## src/rtl/nibble_rx.sv

```systemverilog
// nibble_rx: UART-style receive stage for one W-bit operand.
// Frame = start bit (0), W data bits MSB-first, stop bit (1), each OVS clocks long.
// The held o_data register feeds the div3 divider input directly.
module nibble_rx #(
  parameter int OVS = 4,
  parameter int W   = 4,
  parameter int CW  = 8
) (
  input  logic          clk,
  input  logic          rst,
  input  logic          rx,
  output logic [W-1:0]  o_data,
  output logic          o_valid,
  output logic          o_frame_err,
  output logic          o_busy,
  output logic [CW-1:0] o_cnt
);

  localparam int CYW  = (OVS > 1) ? $clog2(OVS) : 1;
  localparam int IDXW = $clog2(W + 1);

  localparam logic [CYW-1:0]  CYC_LAST = CYW'(OVS - 1);
  localparam logic [CYW-1:0]  CYC_MID  = CYW'(OVS / 2 - 1);
  localparam logic [IDXW-1:0] IDX_LAST = IDXW'(W - 1);

  typedef enum logic [2:0] {
    IDLE  = 3'd0,
    START = 3'd1,
    DATA  = 3'd2,
    STOP  = 3'd3,
    BREAK = 3'd4
  } state_t;

  // synchronizer
  logic            sync1_r;
  logic            rs_r;

  // fsm state and datapath registers
  state_t          state_r;
  state_t          state_s;
  logic [CYW-1:0]  cyc_r;
  logic [CYW-1:0]  cyc_s;
  logic [IDXW-1:0] idx_r;
  logic [IDXW-1:0] idx_s;
  logic [W-1:0]    shift_r;
  logic [W-1:0]    shift_s;

  // output registers and their next values
  logic [W-1:0]    data_r;
  logic [W-1:0]    data_s;
  logic            valid_r;
  logic            valid_s;
  logic            ferr_r;
  logic            ferr_s;
  logic            busy_r;
  logic [CW-1:0]   cnt_r;
  logic [CW-1:0]   cnt_s;

  // Two-flop synchronizer for the asynchronous serial line; idles high.
  always_ff @(posedge clk or posedge rst) begin
    if (rst) begin
      sync1_r <= 1'b1;
      rs_r    <= 1'b1;
    end else begin
      sync1_r <= rx;
      rs_r    <= sync1_r;
    end
  end

  // Next-state and next-output decode; all decisions use the synchronized line.
  always_comb begin
    state_s = state_r;
    cyc_s   = cyc_r;
    idx_s   = idx_r;
    shift_s = shift_r;
    data_s  = data_r;
    valid_s = 1'b0;
    ferr_s  = 1'b0;
    cnt_s   = cnt_r;

    case (state_r)
      IDLE: begin
        if (rs_r == 1'b0) begin
          state_s = START;
          cyc_s   = '0;
        end else begin
          state_s = IDLE;
        end
      end

      START: begin
        // Re-check the line in the middle of the start bit to reject glitches.
        if (cyc_r == CYC_MID) begin
          cyc_s = '0;
          if (rs_r == 1'b0) begin
            state_s = DATA;
            idx_s   = '0;
          end else begin
            state_s = IDLE;
          end
        end else begin
          cyc_s = cyc_r + CYW'(1);
        end
      end

      DATA: begin
        // Start bit was sampled mid-bit, so a full-bit stride stays mid-bit.
        if (cyc_r == CYC_LAST) begin
          cyc_s   = '0;
          shift_s = {shift_r[W-2:0], rs_r};
          idx_s   = idx_r + IDXW'(1);
          if (idx_r == IDX_LAST) begin
            state_s = STOP;
          end else begin
            state_s = DATA;
          end
        end else begin
          cyc_s = cyc_r + CYW'(1);
        end
      end

      STOP: begin
        if (cyc_r == CYC_LAST) begin
          cyc_s = '0;
          if (rs_r == 1'b1) begin
            data_s  = shift_r;
            valid_s = 1'b1;
            cnt_s   = cnt_r + CW'(1);
            state_s = IDLE;
          end else begin
            ferr_s  = 1'b1;
            state_s = BREAK;
          end
        end else begin
          cyc_s = cyc_r + CYW'(1);
        end
      end

      BREAK: begin
        // A line held low must return high before another start bit counts.
        if (rs_r == 1'b1) begin
          state_s = IDLE;
          cyc_s   = '0;
        end else begin
          state_s = BREAK;
        end
      end

      default: begin
        state_s = IDLE;
        cyc_s   = '0;
        idx_s   = '0;
      end
    endcase
  end

  // State and datapath registers.
  always_ff @(posedge clk or posedge rst) begin
    if (rst) begin
      state_r <= IDLE;
      cyc_r   <= '0;
      idx_r   <= '0;
      shift_r <= '0;
    end else begin
      state_r <= state_s;
      cyc_r   <= cyc_s;
      idx_r   <= idx_s;
      shift_r <= shift_s;
    end
  end

  // Registered outputs; busy is registered from the next state so it tracks state_r exactly.
  always_ff @(posedge clk or posedge rst) begin
    if (rst) begin
      data_r  <= '0;
      valid_r <= 1'b0;
      ferr_r  <= 1'b0;
      busy_r  <= 1'b0;
      cnt_r   <= '0;
    end else begin
      data_r  <= data_s;
      valid_r <= valid_s;
      ferr_r  <= ferr_s;
      busy_r  <= (state_s != IDLE);
      cnt_r   <= cnt_s;
    end
  end

  assign o_data      = data_r;
  assign o_valid     = valid_r;
  assign o_frame_err = ferr_r;
  assign o_busy      = busy_r;
  assign o_cnt       = cnt_r;

endmodule
```

## config.mk

```make
export PLATFORM = ihp-sg13g2
export DESIGN_NAME = nibble_rx
export DESIGN_NICKNAME = d
export VERILOG_FILES = /design/src/rtl/nibble_rx.sv
export SDC_FILE = /design/constraint.sdc
export NUM_CORES = 1
export LEC_CHECK = 0
export BUFFER_PORTS_ARGS = -buffer_cell sg13g2_buf_2
export CAP_MARGIN = 25
export CORE_MARGIN = 17
export CORE_UTILIZATION = 45
export CTS_BUF_LIST = sg13g2_buf_8
export DETAILED_ROUTE_END_ITERATION = 8
export GPL_ROUTABILITY_DRIVEN = 1
export HOLD_SLACK_MARGIN = 0.08
export PLACE_DENSITY = 0.69
export SYNTH_ARGS = -nofsm -noshare
export SYNTH_HDL_FRONTEND = slang
export SYNTH_SLANG_ARGS = --single-unit
```

## constraint.sdc

```tcl
create_clock -name clk -period 1.5 [get_ports clk]
set_clock_uncertainty 0.15 [all_clocks]
set_input_delay 0.3 -clock clk [delete_from_list [all_inputs] [get_ports clk]]
set_output_delay 0.3 -clock clk [all_outputs]
set_load 0.01 [all_outputs]
```

; After elaboration in Yosys (flattened, before gate mapping)
; Cells that the tools add are included.
[op_classes]
addsub = 3
eq_ne = 12
muxes = 23
bitwise_logic = 1
n_reduce_logical = 8
[ops]
columns = op, n
row1 = $mux W3, 7
row2 = $pmux W3 S5, 1
row3 = $mux W2, 5
row4 = $ne A2 B2 Y1 const B, 5
row5 = $eq A3 B2 Y1 const B, 3
row6 = $pmux W3 S3, 1
row7 = $add A8 B1 Y8 const B, 1
row8 = $mux W1, 8
row9 = $pmux W2 S4, 1
row10 = $reduce_and A2 Y1, 2
row11 = $reduce_and A4 Y1, 1
row12 = $add A3 B1 Y3 const B, 1
row13 = $eq A3 B1 Y1 const B, 1
row14 = $eq A3 B3 Y1 const B, 1
row15 = $logic_not A3 Y1, 1
row16 = $reduce_and A3 Y1, 1
row17 = $reduce_bool A3 Y1, 1
row18 = $reduce_or A3 Y1, 1
row19 = $add A2 B1 Y2 const B, 1
row20 = $eq A2 B1 Y1 const B, 1
row21 = $eq A2 B2 Y1 const B, 1
row22 = $reduce_or A2 Y1, 1
row23 = $not A1 Y1, 1
[word_totals]
reg_bits = 29
input_bits = 3
out_inout_bits = 15
wordCells = 58

; Logic depth before layout (Yosys ltp)
; Gate-level depths: netlist of run 1.
[logic_depth]
ltp_word = 5
depth_mapped = 6
mapped_depth_nobuf = 4

; Least setup slack after synthesis of run 1
; Ideal clock, no wire load.
[synth_path]
path_kind = flip-flop to flip-flop
startpoint = reg state_r[2]
endpoint = reg cnt_r[5], in the netlist o_cnt[5]
setup_time_ns = 0.123
arrival_time_ns = 0.927
required_ns = 1.227
slack_ns = 0.300
stages_incl_launch_ff = 7
synth_period_minus_slack_ns = 1.200
cell_sequence = dfrbpq_1 buf_8 nand2b_1 buf_4 nor4_2 nand4_1 xnor2_1
[synth_between]
elab_chain_cells = 2
[synth_rtl]
columns = item, line
row1 = from (decl), 39  ; state_t state_r;
row2 = from (signal assigned), 165  ; state_r <= state_s;
row3 = $eq A3 B2 Y1, 81  ; case (state_r)
row4 = $reduce_and A3 Y1 (no line), --
row5 = to (signal assigned), 185  ; cnt_r <= cnt_s;
row6 = to (decl), 56  ; logic [CW-1:0] cnt_r;
; No other way between the ends.
; A chain may end at the register's enable or synchronous reset.

; Worst setup path in the final report of run 1
[layout_path]
startpoint = reg cyc_r[0]
endpoint = reg cnt_r[5], in the netlist o_cnt[5]
[layout_between]
elab_chain_cells = 2
[layout_rtl]
columns = item, line
row1 = from (decl), 41  ; logic [CYW-1:0] cyc_r;
row2 = from (signal assigned), 166  ; cyc_r <= cyc_s;
row3 = $eq A2 B2 Y1, 123  ; if (cyc_r == CYC_LAST) begin
row4 = $reduce_and A3 Y1 (no line), --
; No other way between the ends.

==> metrics, run 1 <==
nets 159; worst-path cell chain nand2_2 > nor4_2 > nand4_1 > xnor2_1; share of the yosys chip area belonging to registers around 58%; RD Place Congestion approximately 0.47; Worst Setup SP cyc_r[0]; Yosys reg bits 29; TritonCTS buffer count 9; clock edge transition at the registers on the reported setup and hold paths approximately 0.02 ns; initial antenna violation count 0; Slew headroom approximately 89%; leakage power figure around 170 nW; vias in the first global route about 940; Metal2 GRT Util between 10% and 20%; CP max FO 8; leading cell types by count after synthesis dfrbpq_1, mux2_1, o21ai_1; reg2reg start cyc_r[0]; top cells by area, synth dfrbpq_1, mux2_1, xnor2_1; total die area ~12000 um^2; max-slew violation count 0; Core ar. 5274 um^2; row count 19; critical path arrival about 1.2 ns; area leader, netlist dfrbpq_1; Ports 18; port bufs 17; dpl ws approximately 0.19 ns; CTS root buf buf_8; largest family of logic cells by synthesized area simple AND/OR/NAND/NOR gates; Avg Inst Size Synth approximately 20 um^2; drt total wl 3327 um; fraction of layout cells with a size suffix above 1 between 15 and 20%; Filler Cell Count between 200 and 300; Setup-failing EPs final 0; post-synthesis cell count 122; post-route ant nets 0; design area 2869 um^2; Initial Util a little under half; CTS tree done; CP endpoint o_cnt[5]; width of the die 108.1 um; Final Hold Vio Count 0; CP startpoint kind flip-flop; WL/cell roughly 21 um; DP Area roughly 2600 um^2; period utilization a little under 90%; most common cell in the synthesized netlist dfrbpq_1; first-pass GRT wire length approximately 5600 um; total grt overflow 0; post-cts resize count 0; VDD IR max around 8400 uV; class of the most critical setup path flip-flop to flip-flop; max-fanout violation count 0; post-detail-place hpwl between 2000 and 3000 um; Crit-path slowest cell nor4_2; synthesized-area fraction occupied by ao, oa, aoi and oai cells between 7 and 8%; TAP cells 0; mux contribution to synthesized area under 10%; outcome completed; RSZ-0062 raised after global routing false; Simple-Gate Fraction of Synth Area 16.76%; GRT Max-Usage Layer Metal2; pin count of the biggest net entering global routing 9; Worst-Margin Slew 0.2776 ns; Die Height between 100 and 150 um; XOR/XNOR share of the synthesized area under 10%; post-route insts no fill around 160; WHS roughly 0.092 ns; ys flop type dfrbpq_1; H-tree levels 3; Metal3 Usage GRT under 10%; fin worst setup slack approximately 0.19 ns; clock latency on the worst-skew pair 0.16 ns; power density over the cells 927.7 nW/um^2; Post-CTS Setup Inserts 0; Fmax 0.7615 GHz; Max stage delay on crit path 0.30 ns; Pre-Repair DR Iteration Count 4; Metal4 Use GR 0%; R2R Path End o_cnt[5]; area share of the largest cell type after synthesis ~58%; Cells after DPL 144; antenna cell count 0; maxcap violations 0; worst reg2reg path depth 4; DRC 0; synth warn 1; WP data required around 1.4 ns; total number of vias between 900 and 1000; Cell Area, Synth 2468 um^2; Hold Crit Class input port to flip-flop; total track usage 4.290%; initial DRC count 52; Area Growth Syn to Fin 16.25%; CTS Buffer Depth 2; Sum Neg Setup Slack 0 ns; syn_nets 125; Sink Count 29; r2r setup slk between 0.15 and 0.2 ns; fin crit period ~1.3 ns; post-synthesis cell type count 29; drt via density just under 6; crit end category flip-flop
[what timing repair did]
action                     in CTS  in global routing
hold buffers                    1                  0
setup endpoints to repair       0                  0
hold endpoints to repair        1                  0
[layer usage]
metal	part of all wire, %	wire (um)	vias to the layer above
Metal1	-	-	504
Metal2	57	1892	398
Metal3	41	1378	18
Metal4	1.7	56	0
Metal5	0	0	-
[metrics by stage]
step | utilization (%) | total power [W]
after floorplan | - | 0.001908
after global placement | 49.74 | 0.002001
after detailed placement | 49.74 | 0.002017
after CTS | 54.39 | 0.002682
after global routing | 54.39 | 0.002787
final | 54.39 | 0.002661
[cells in the final DEF (no fill, tap or decap), types with 4 or more instances in the layout]
master / netlist / final
nor2b_1: 4 / 4
mux2_1: 10 / 10
xnor2_1: 7 / 7
buf_8: 2 / 10
inv_1: 6 / 9
nand2_1: 6 / 6
buf_2: 2 / 17
buf_1: 1 / 11
nand3_1: 5 / 5
nor2_1: 6 / 6
o21ai_1: 9 / 9
nand2b_1: 6 / 6
dfrbpq_1: 29 / 29
[registers in the layout, indices dropped and copies added (netlist names)]
signal,cells
cyc_r,2
idx_r,3
o_busy,1
o_cnt,8
o_data,4
o_frame_err,1
o_valid,1
rs_r,1
shift_r,4
state_r,3
sync1_r,1
[cell families (layout without fill, tap and decap cells)]
group | count (synthesis) | in the layout
compound gates | 18 | 18
mux | 10 | 10
simple gates | 43 | 43
flops | 29 | 29
buf+inv | 13 | 48
xor+xnor | 9 | 9
[final cells by class]
type                            count  area, um^2  area share (%)
Sequential cell                    29        1421           49.53
Inverter                            6       32.66           1.139
Timing Repair Buffer               30       274.0           9.551
Clock inverter                      3       16.33          0.5693
Multi-Input combinational cell     80       912.6           31.82
Clock buffer                        9       212.3           7.400
[worst min-delay path by stage]
| stage | start | end | slack (ns) | cells past startpoint |
|---|---|---|---|---|
| after floorplan | sync1_r | rs_r | 0.03 | 0 |
| after global placement | sync1_r | rs_r | 0.04 | 0 |
| after detailed placement | sync1_r | rs_r | 0.03 | 0 |
| after CTS | rx | sync1_r | 0.09 | 2 |
| after global routing | rx | sync1_r | 0.09 | 2 |
| final | rx | sync1_r | 0.09 | 2 |
[report_power, final]
| group | internal [W] | switching, W |
|---|---|---|
| combinational | 0.000280 | 0.000266 |
| sequential | 0.00135 | 0.000113 |
| clock | 0.000444 | 0.000213 |
[worst max-delay path: cells and delay by family, from the launching register on]
| family | cells | cell delay (ns) |
|---|---|---|
| xor gates and xnor gates | 1 | 0.12 |
| DFF | 1 | 0.27 |
| and+or+nand+nor | 3 | 0.66 |
(Power assumes the default switching activity.)
==> inputs of run 2 (changes only) <==
- CORE_MARGIN: 17 -> 20
- PLACE_DENSITY: 0.69 -> 0.72
- clock period: 1.5 -> 1.2 ns (I/O delays scaled with it)
==> metrics, run 2 (synthesized netlist as in run 1, its figures left out) <==
Int Power 0.002645 W (was 0.002070 W); initial DRC count 79 (was 52); Core ar. 4997 um^2 (was 5274 um^2); switch share 23.67% (was 22.21%); width of the die 114.1 um (was 108.1 um); WHS 0.1246 ns (was 0.09193 ns); CTS tree done (unchanged); wl on Metal2 2373 um (was 1892 um); VDD IR max 3166 uV (was 8434 uV); antenna cell count 0 (unchanged); commonest non-fill, non-tap cells in the layout dfrbpq_1, buf_2, buf_1, mux2_1 (was dfrbpq_1, buf_2, buf_1, mux2_1, buf_8); Filler Cell Count 260 (was 273); hold path depth 1 (was 2); Initial Util 49.38% (was 46.78%); Worst-Margin Slew 0.1944 ns (was 0.2776 ns); drt via density 5.982 (was 5.860); period utilization 98.75% (was 87.55%); most common cell after layout, fill and taps aside dfrbpq_1 (unchanged); WP data required 1.09 ns (was 1.39 ns); max-slew violation count 0 (unchanged); H-tree levels 3 (unchanged); R2R Path End shift_r[2] (was o_cnt[5]); design area 3001 um^2 (was 2869 um^2); RD Place Congestion 0.4635 (was 0.4660); CP startpoint kind flip-flop (unchanged); CP max FO 6 (was 8); port bufs 17 (unchanged); Psw 0.0008204 W (was 0.0005910 W); DP Area 2680 um^2 (was 2624 um^2); Hold Crit Class flip-flop to flip-flop (was input port to flip-flop); total die area 13010 um^2 (was 11670 um^2); max-fanout violation count 0 (unchanged); Final Hold Vio Count 0 (unchanged); class of the most critical setup path flip-flop to flip-flop (unchanged); fin crit period 1.185 ns (was 1.313 ns); power density over the cells 1155 nW/um^2 (was 927.7 nW/um^2); WL/cell 24.68 um (was 21.19 um); Crit-path slowest cell dfrbpq_1 (was nor4_2); DRC 0 (unchanged); TritonCTS buffer count 9 (unchanged); outcome completed (unchanged); Area Growth Syn to Fin 21.62% (was 16.25%); crit end category flip-flop (unchanged); Sum Neg Setup Slack 0 ns (unchanged); worst reg2reg path depth 5 (was 4); reg2reg start state_r[2] (was cyc_r[0]); Comb pwr share 24.2% (was 20.5%); clock latency on the worst-skew pair 0.16 ns (about the same); pin count of the biggest net entering global routing 9 (unchanged); critical path arrival 1.08 ns (was 1.20 ns); nets 172 (was 159); fraction of layout cells with a size suffix above 1 25.29% (was 19.75%); Total Power 0.003466 W (was 0.002661 W); vias in the first global route 1019 (was 941); fin util 60.06% (was 54.39%); cell mode on critical path buf_2; post-detail-place hpwl 3073 um (was 2532 um); row count 18 (was 19); share of total power in sequential cells 51.8% (was 54.8%); CTS Buffer Depth 2 (unchanged); DR WL Metal4 72 um (was 56 um); post-route ant nets 0 (unchanged); leakage power figure 143.7 nW (was 171.0 nW); hold path startpoint o_cnt[7] (was rx); total number of vias 1017 (was 920); total track usage 4.894% (was 4.290%); CTS root buf buf_8 (unchanged); Pre-Repair DR Iteration Count 4 (unchanged); Setup-failing EPs final 0 (unchanged); drt total wl 4195 um (was 3327 um); max reg flops 8 (unchanged); Slew headroom 92.25% (was 88.93%); Fmax 0.8438 GHz (was 0.7615 GHz); total grt overflow 0 (unchanged); r2r setup slk 0.01 ns (was 0.19 ns); maxcap violations 0 (unchanged); Endpoint, Worst Hold o_cnt[7] (was sync1_r); TAP cells 0 (unchanged); Sink Count 29 (unchanged); clock edge transition at the registers on the reported setup and hold paths 0.02 ns (about the same); worst-path cell chain nand2b_1 > buf_2 > nor3_2 > buf_2 > mux2_1 (was nand2_2 > nor4_2 > nand4_1 > xnor2_1); Die Height 114.1 um (was 108.1 um); Max stage delay on crit path 0.17 ns (was 0.30 ns); Ports 18 (unchanged); Metal3 wire length 1749 um (was 1378 um); first-pass GRT wire length 6667 um (was 5551 um); initial antenna violation count 0 (unchanged); Clk pwr share 23.9% (was 24.7%)
-- run 2: repair_timing --
item	in CTS	in global routing
setup buffers	0	4
endpoints found under the setup margin	0	11
hold endpoints to repair	2	0
gates resized for setup	0	6
hold buffers	2	0
-- run 2: worst max-delay path: cells and delay by family, from the launching register on --
| kind | cells | cell delay, ns |
|---|---|---|
| buf+inv | 2 | 0.29 |
| flops | 1 | 0.17 |
| mux | 1 | 0.16 |
| simple gates | 2 | 0.29 |
-- run 2: per-stage QoR --
stage,cells,setup WS [ns]
CTS,166,0.001632
finish,170,0.01495
detailed placement,152,0.02152
global placement,152,0.01609
global route,170,-0.02981
floorplan,122,0.03357
-- run 2: power groups by stage --
stage                     clock network, W  registers, W  logic, W
after detailed placement                 0       0.00180  0.000793
final                             0.000829       0.00180  0.000840
after floorplan                          0       0.00179  0.000591
after CTS                         0.000842       0.00179  0.000804
after global placement                   0       0.00179  0.000769
after global routing              0.000891       0.00181  0.000939
-- run 2: worst max-delay path by stage --
| stage | startpoint | end | slack (ns) | cells after the start |
|---|---|---|---|---|
| 2_1_floorplan | cyc_r[1] | o_cnt[5] | 0.03 | 5 |
| 3_3_place_gp | state_r[2] | shift_r[1] | 0.02 | 4 |
| 3_5_place_dp | state_r[2] | o_busy | 0.02 | 5 |
| 4_1_cts | state_r[2] | o_busy | 0.002 | 5 |
| 5_1_grt | state_r[0] | idx_r[2] | -0.03 | 6 |
| 6_report | state_r[2] | shift_r[2] | 0.01 | 5 |
-- run 2: per-layer routing --
metal   global-route usage (%)  part of all wire, %
Metal5                       0                    0
Metal4                       0                  1.7
Metal3                   7.524                   42
Metal2                   12.70                   57
-- run 2: final cells by class --
type | count | area [um^2] | area share, %
Clock buffer | 9 | 212.3 | 7.074
Clock inverter | 3 | 16.33 | 0.5441
Inverter | 6 | 32.66 | 1.088
Multi-Input combinational cell | 80 | 934.4 | 31.14
Sequential cell | 29 | 1421 | 47.34
Timing Repair Buffer | 43 | 384.7 | 12.82
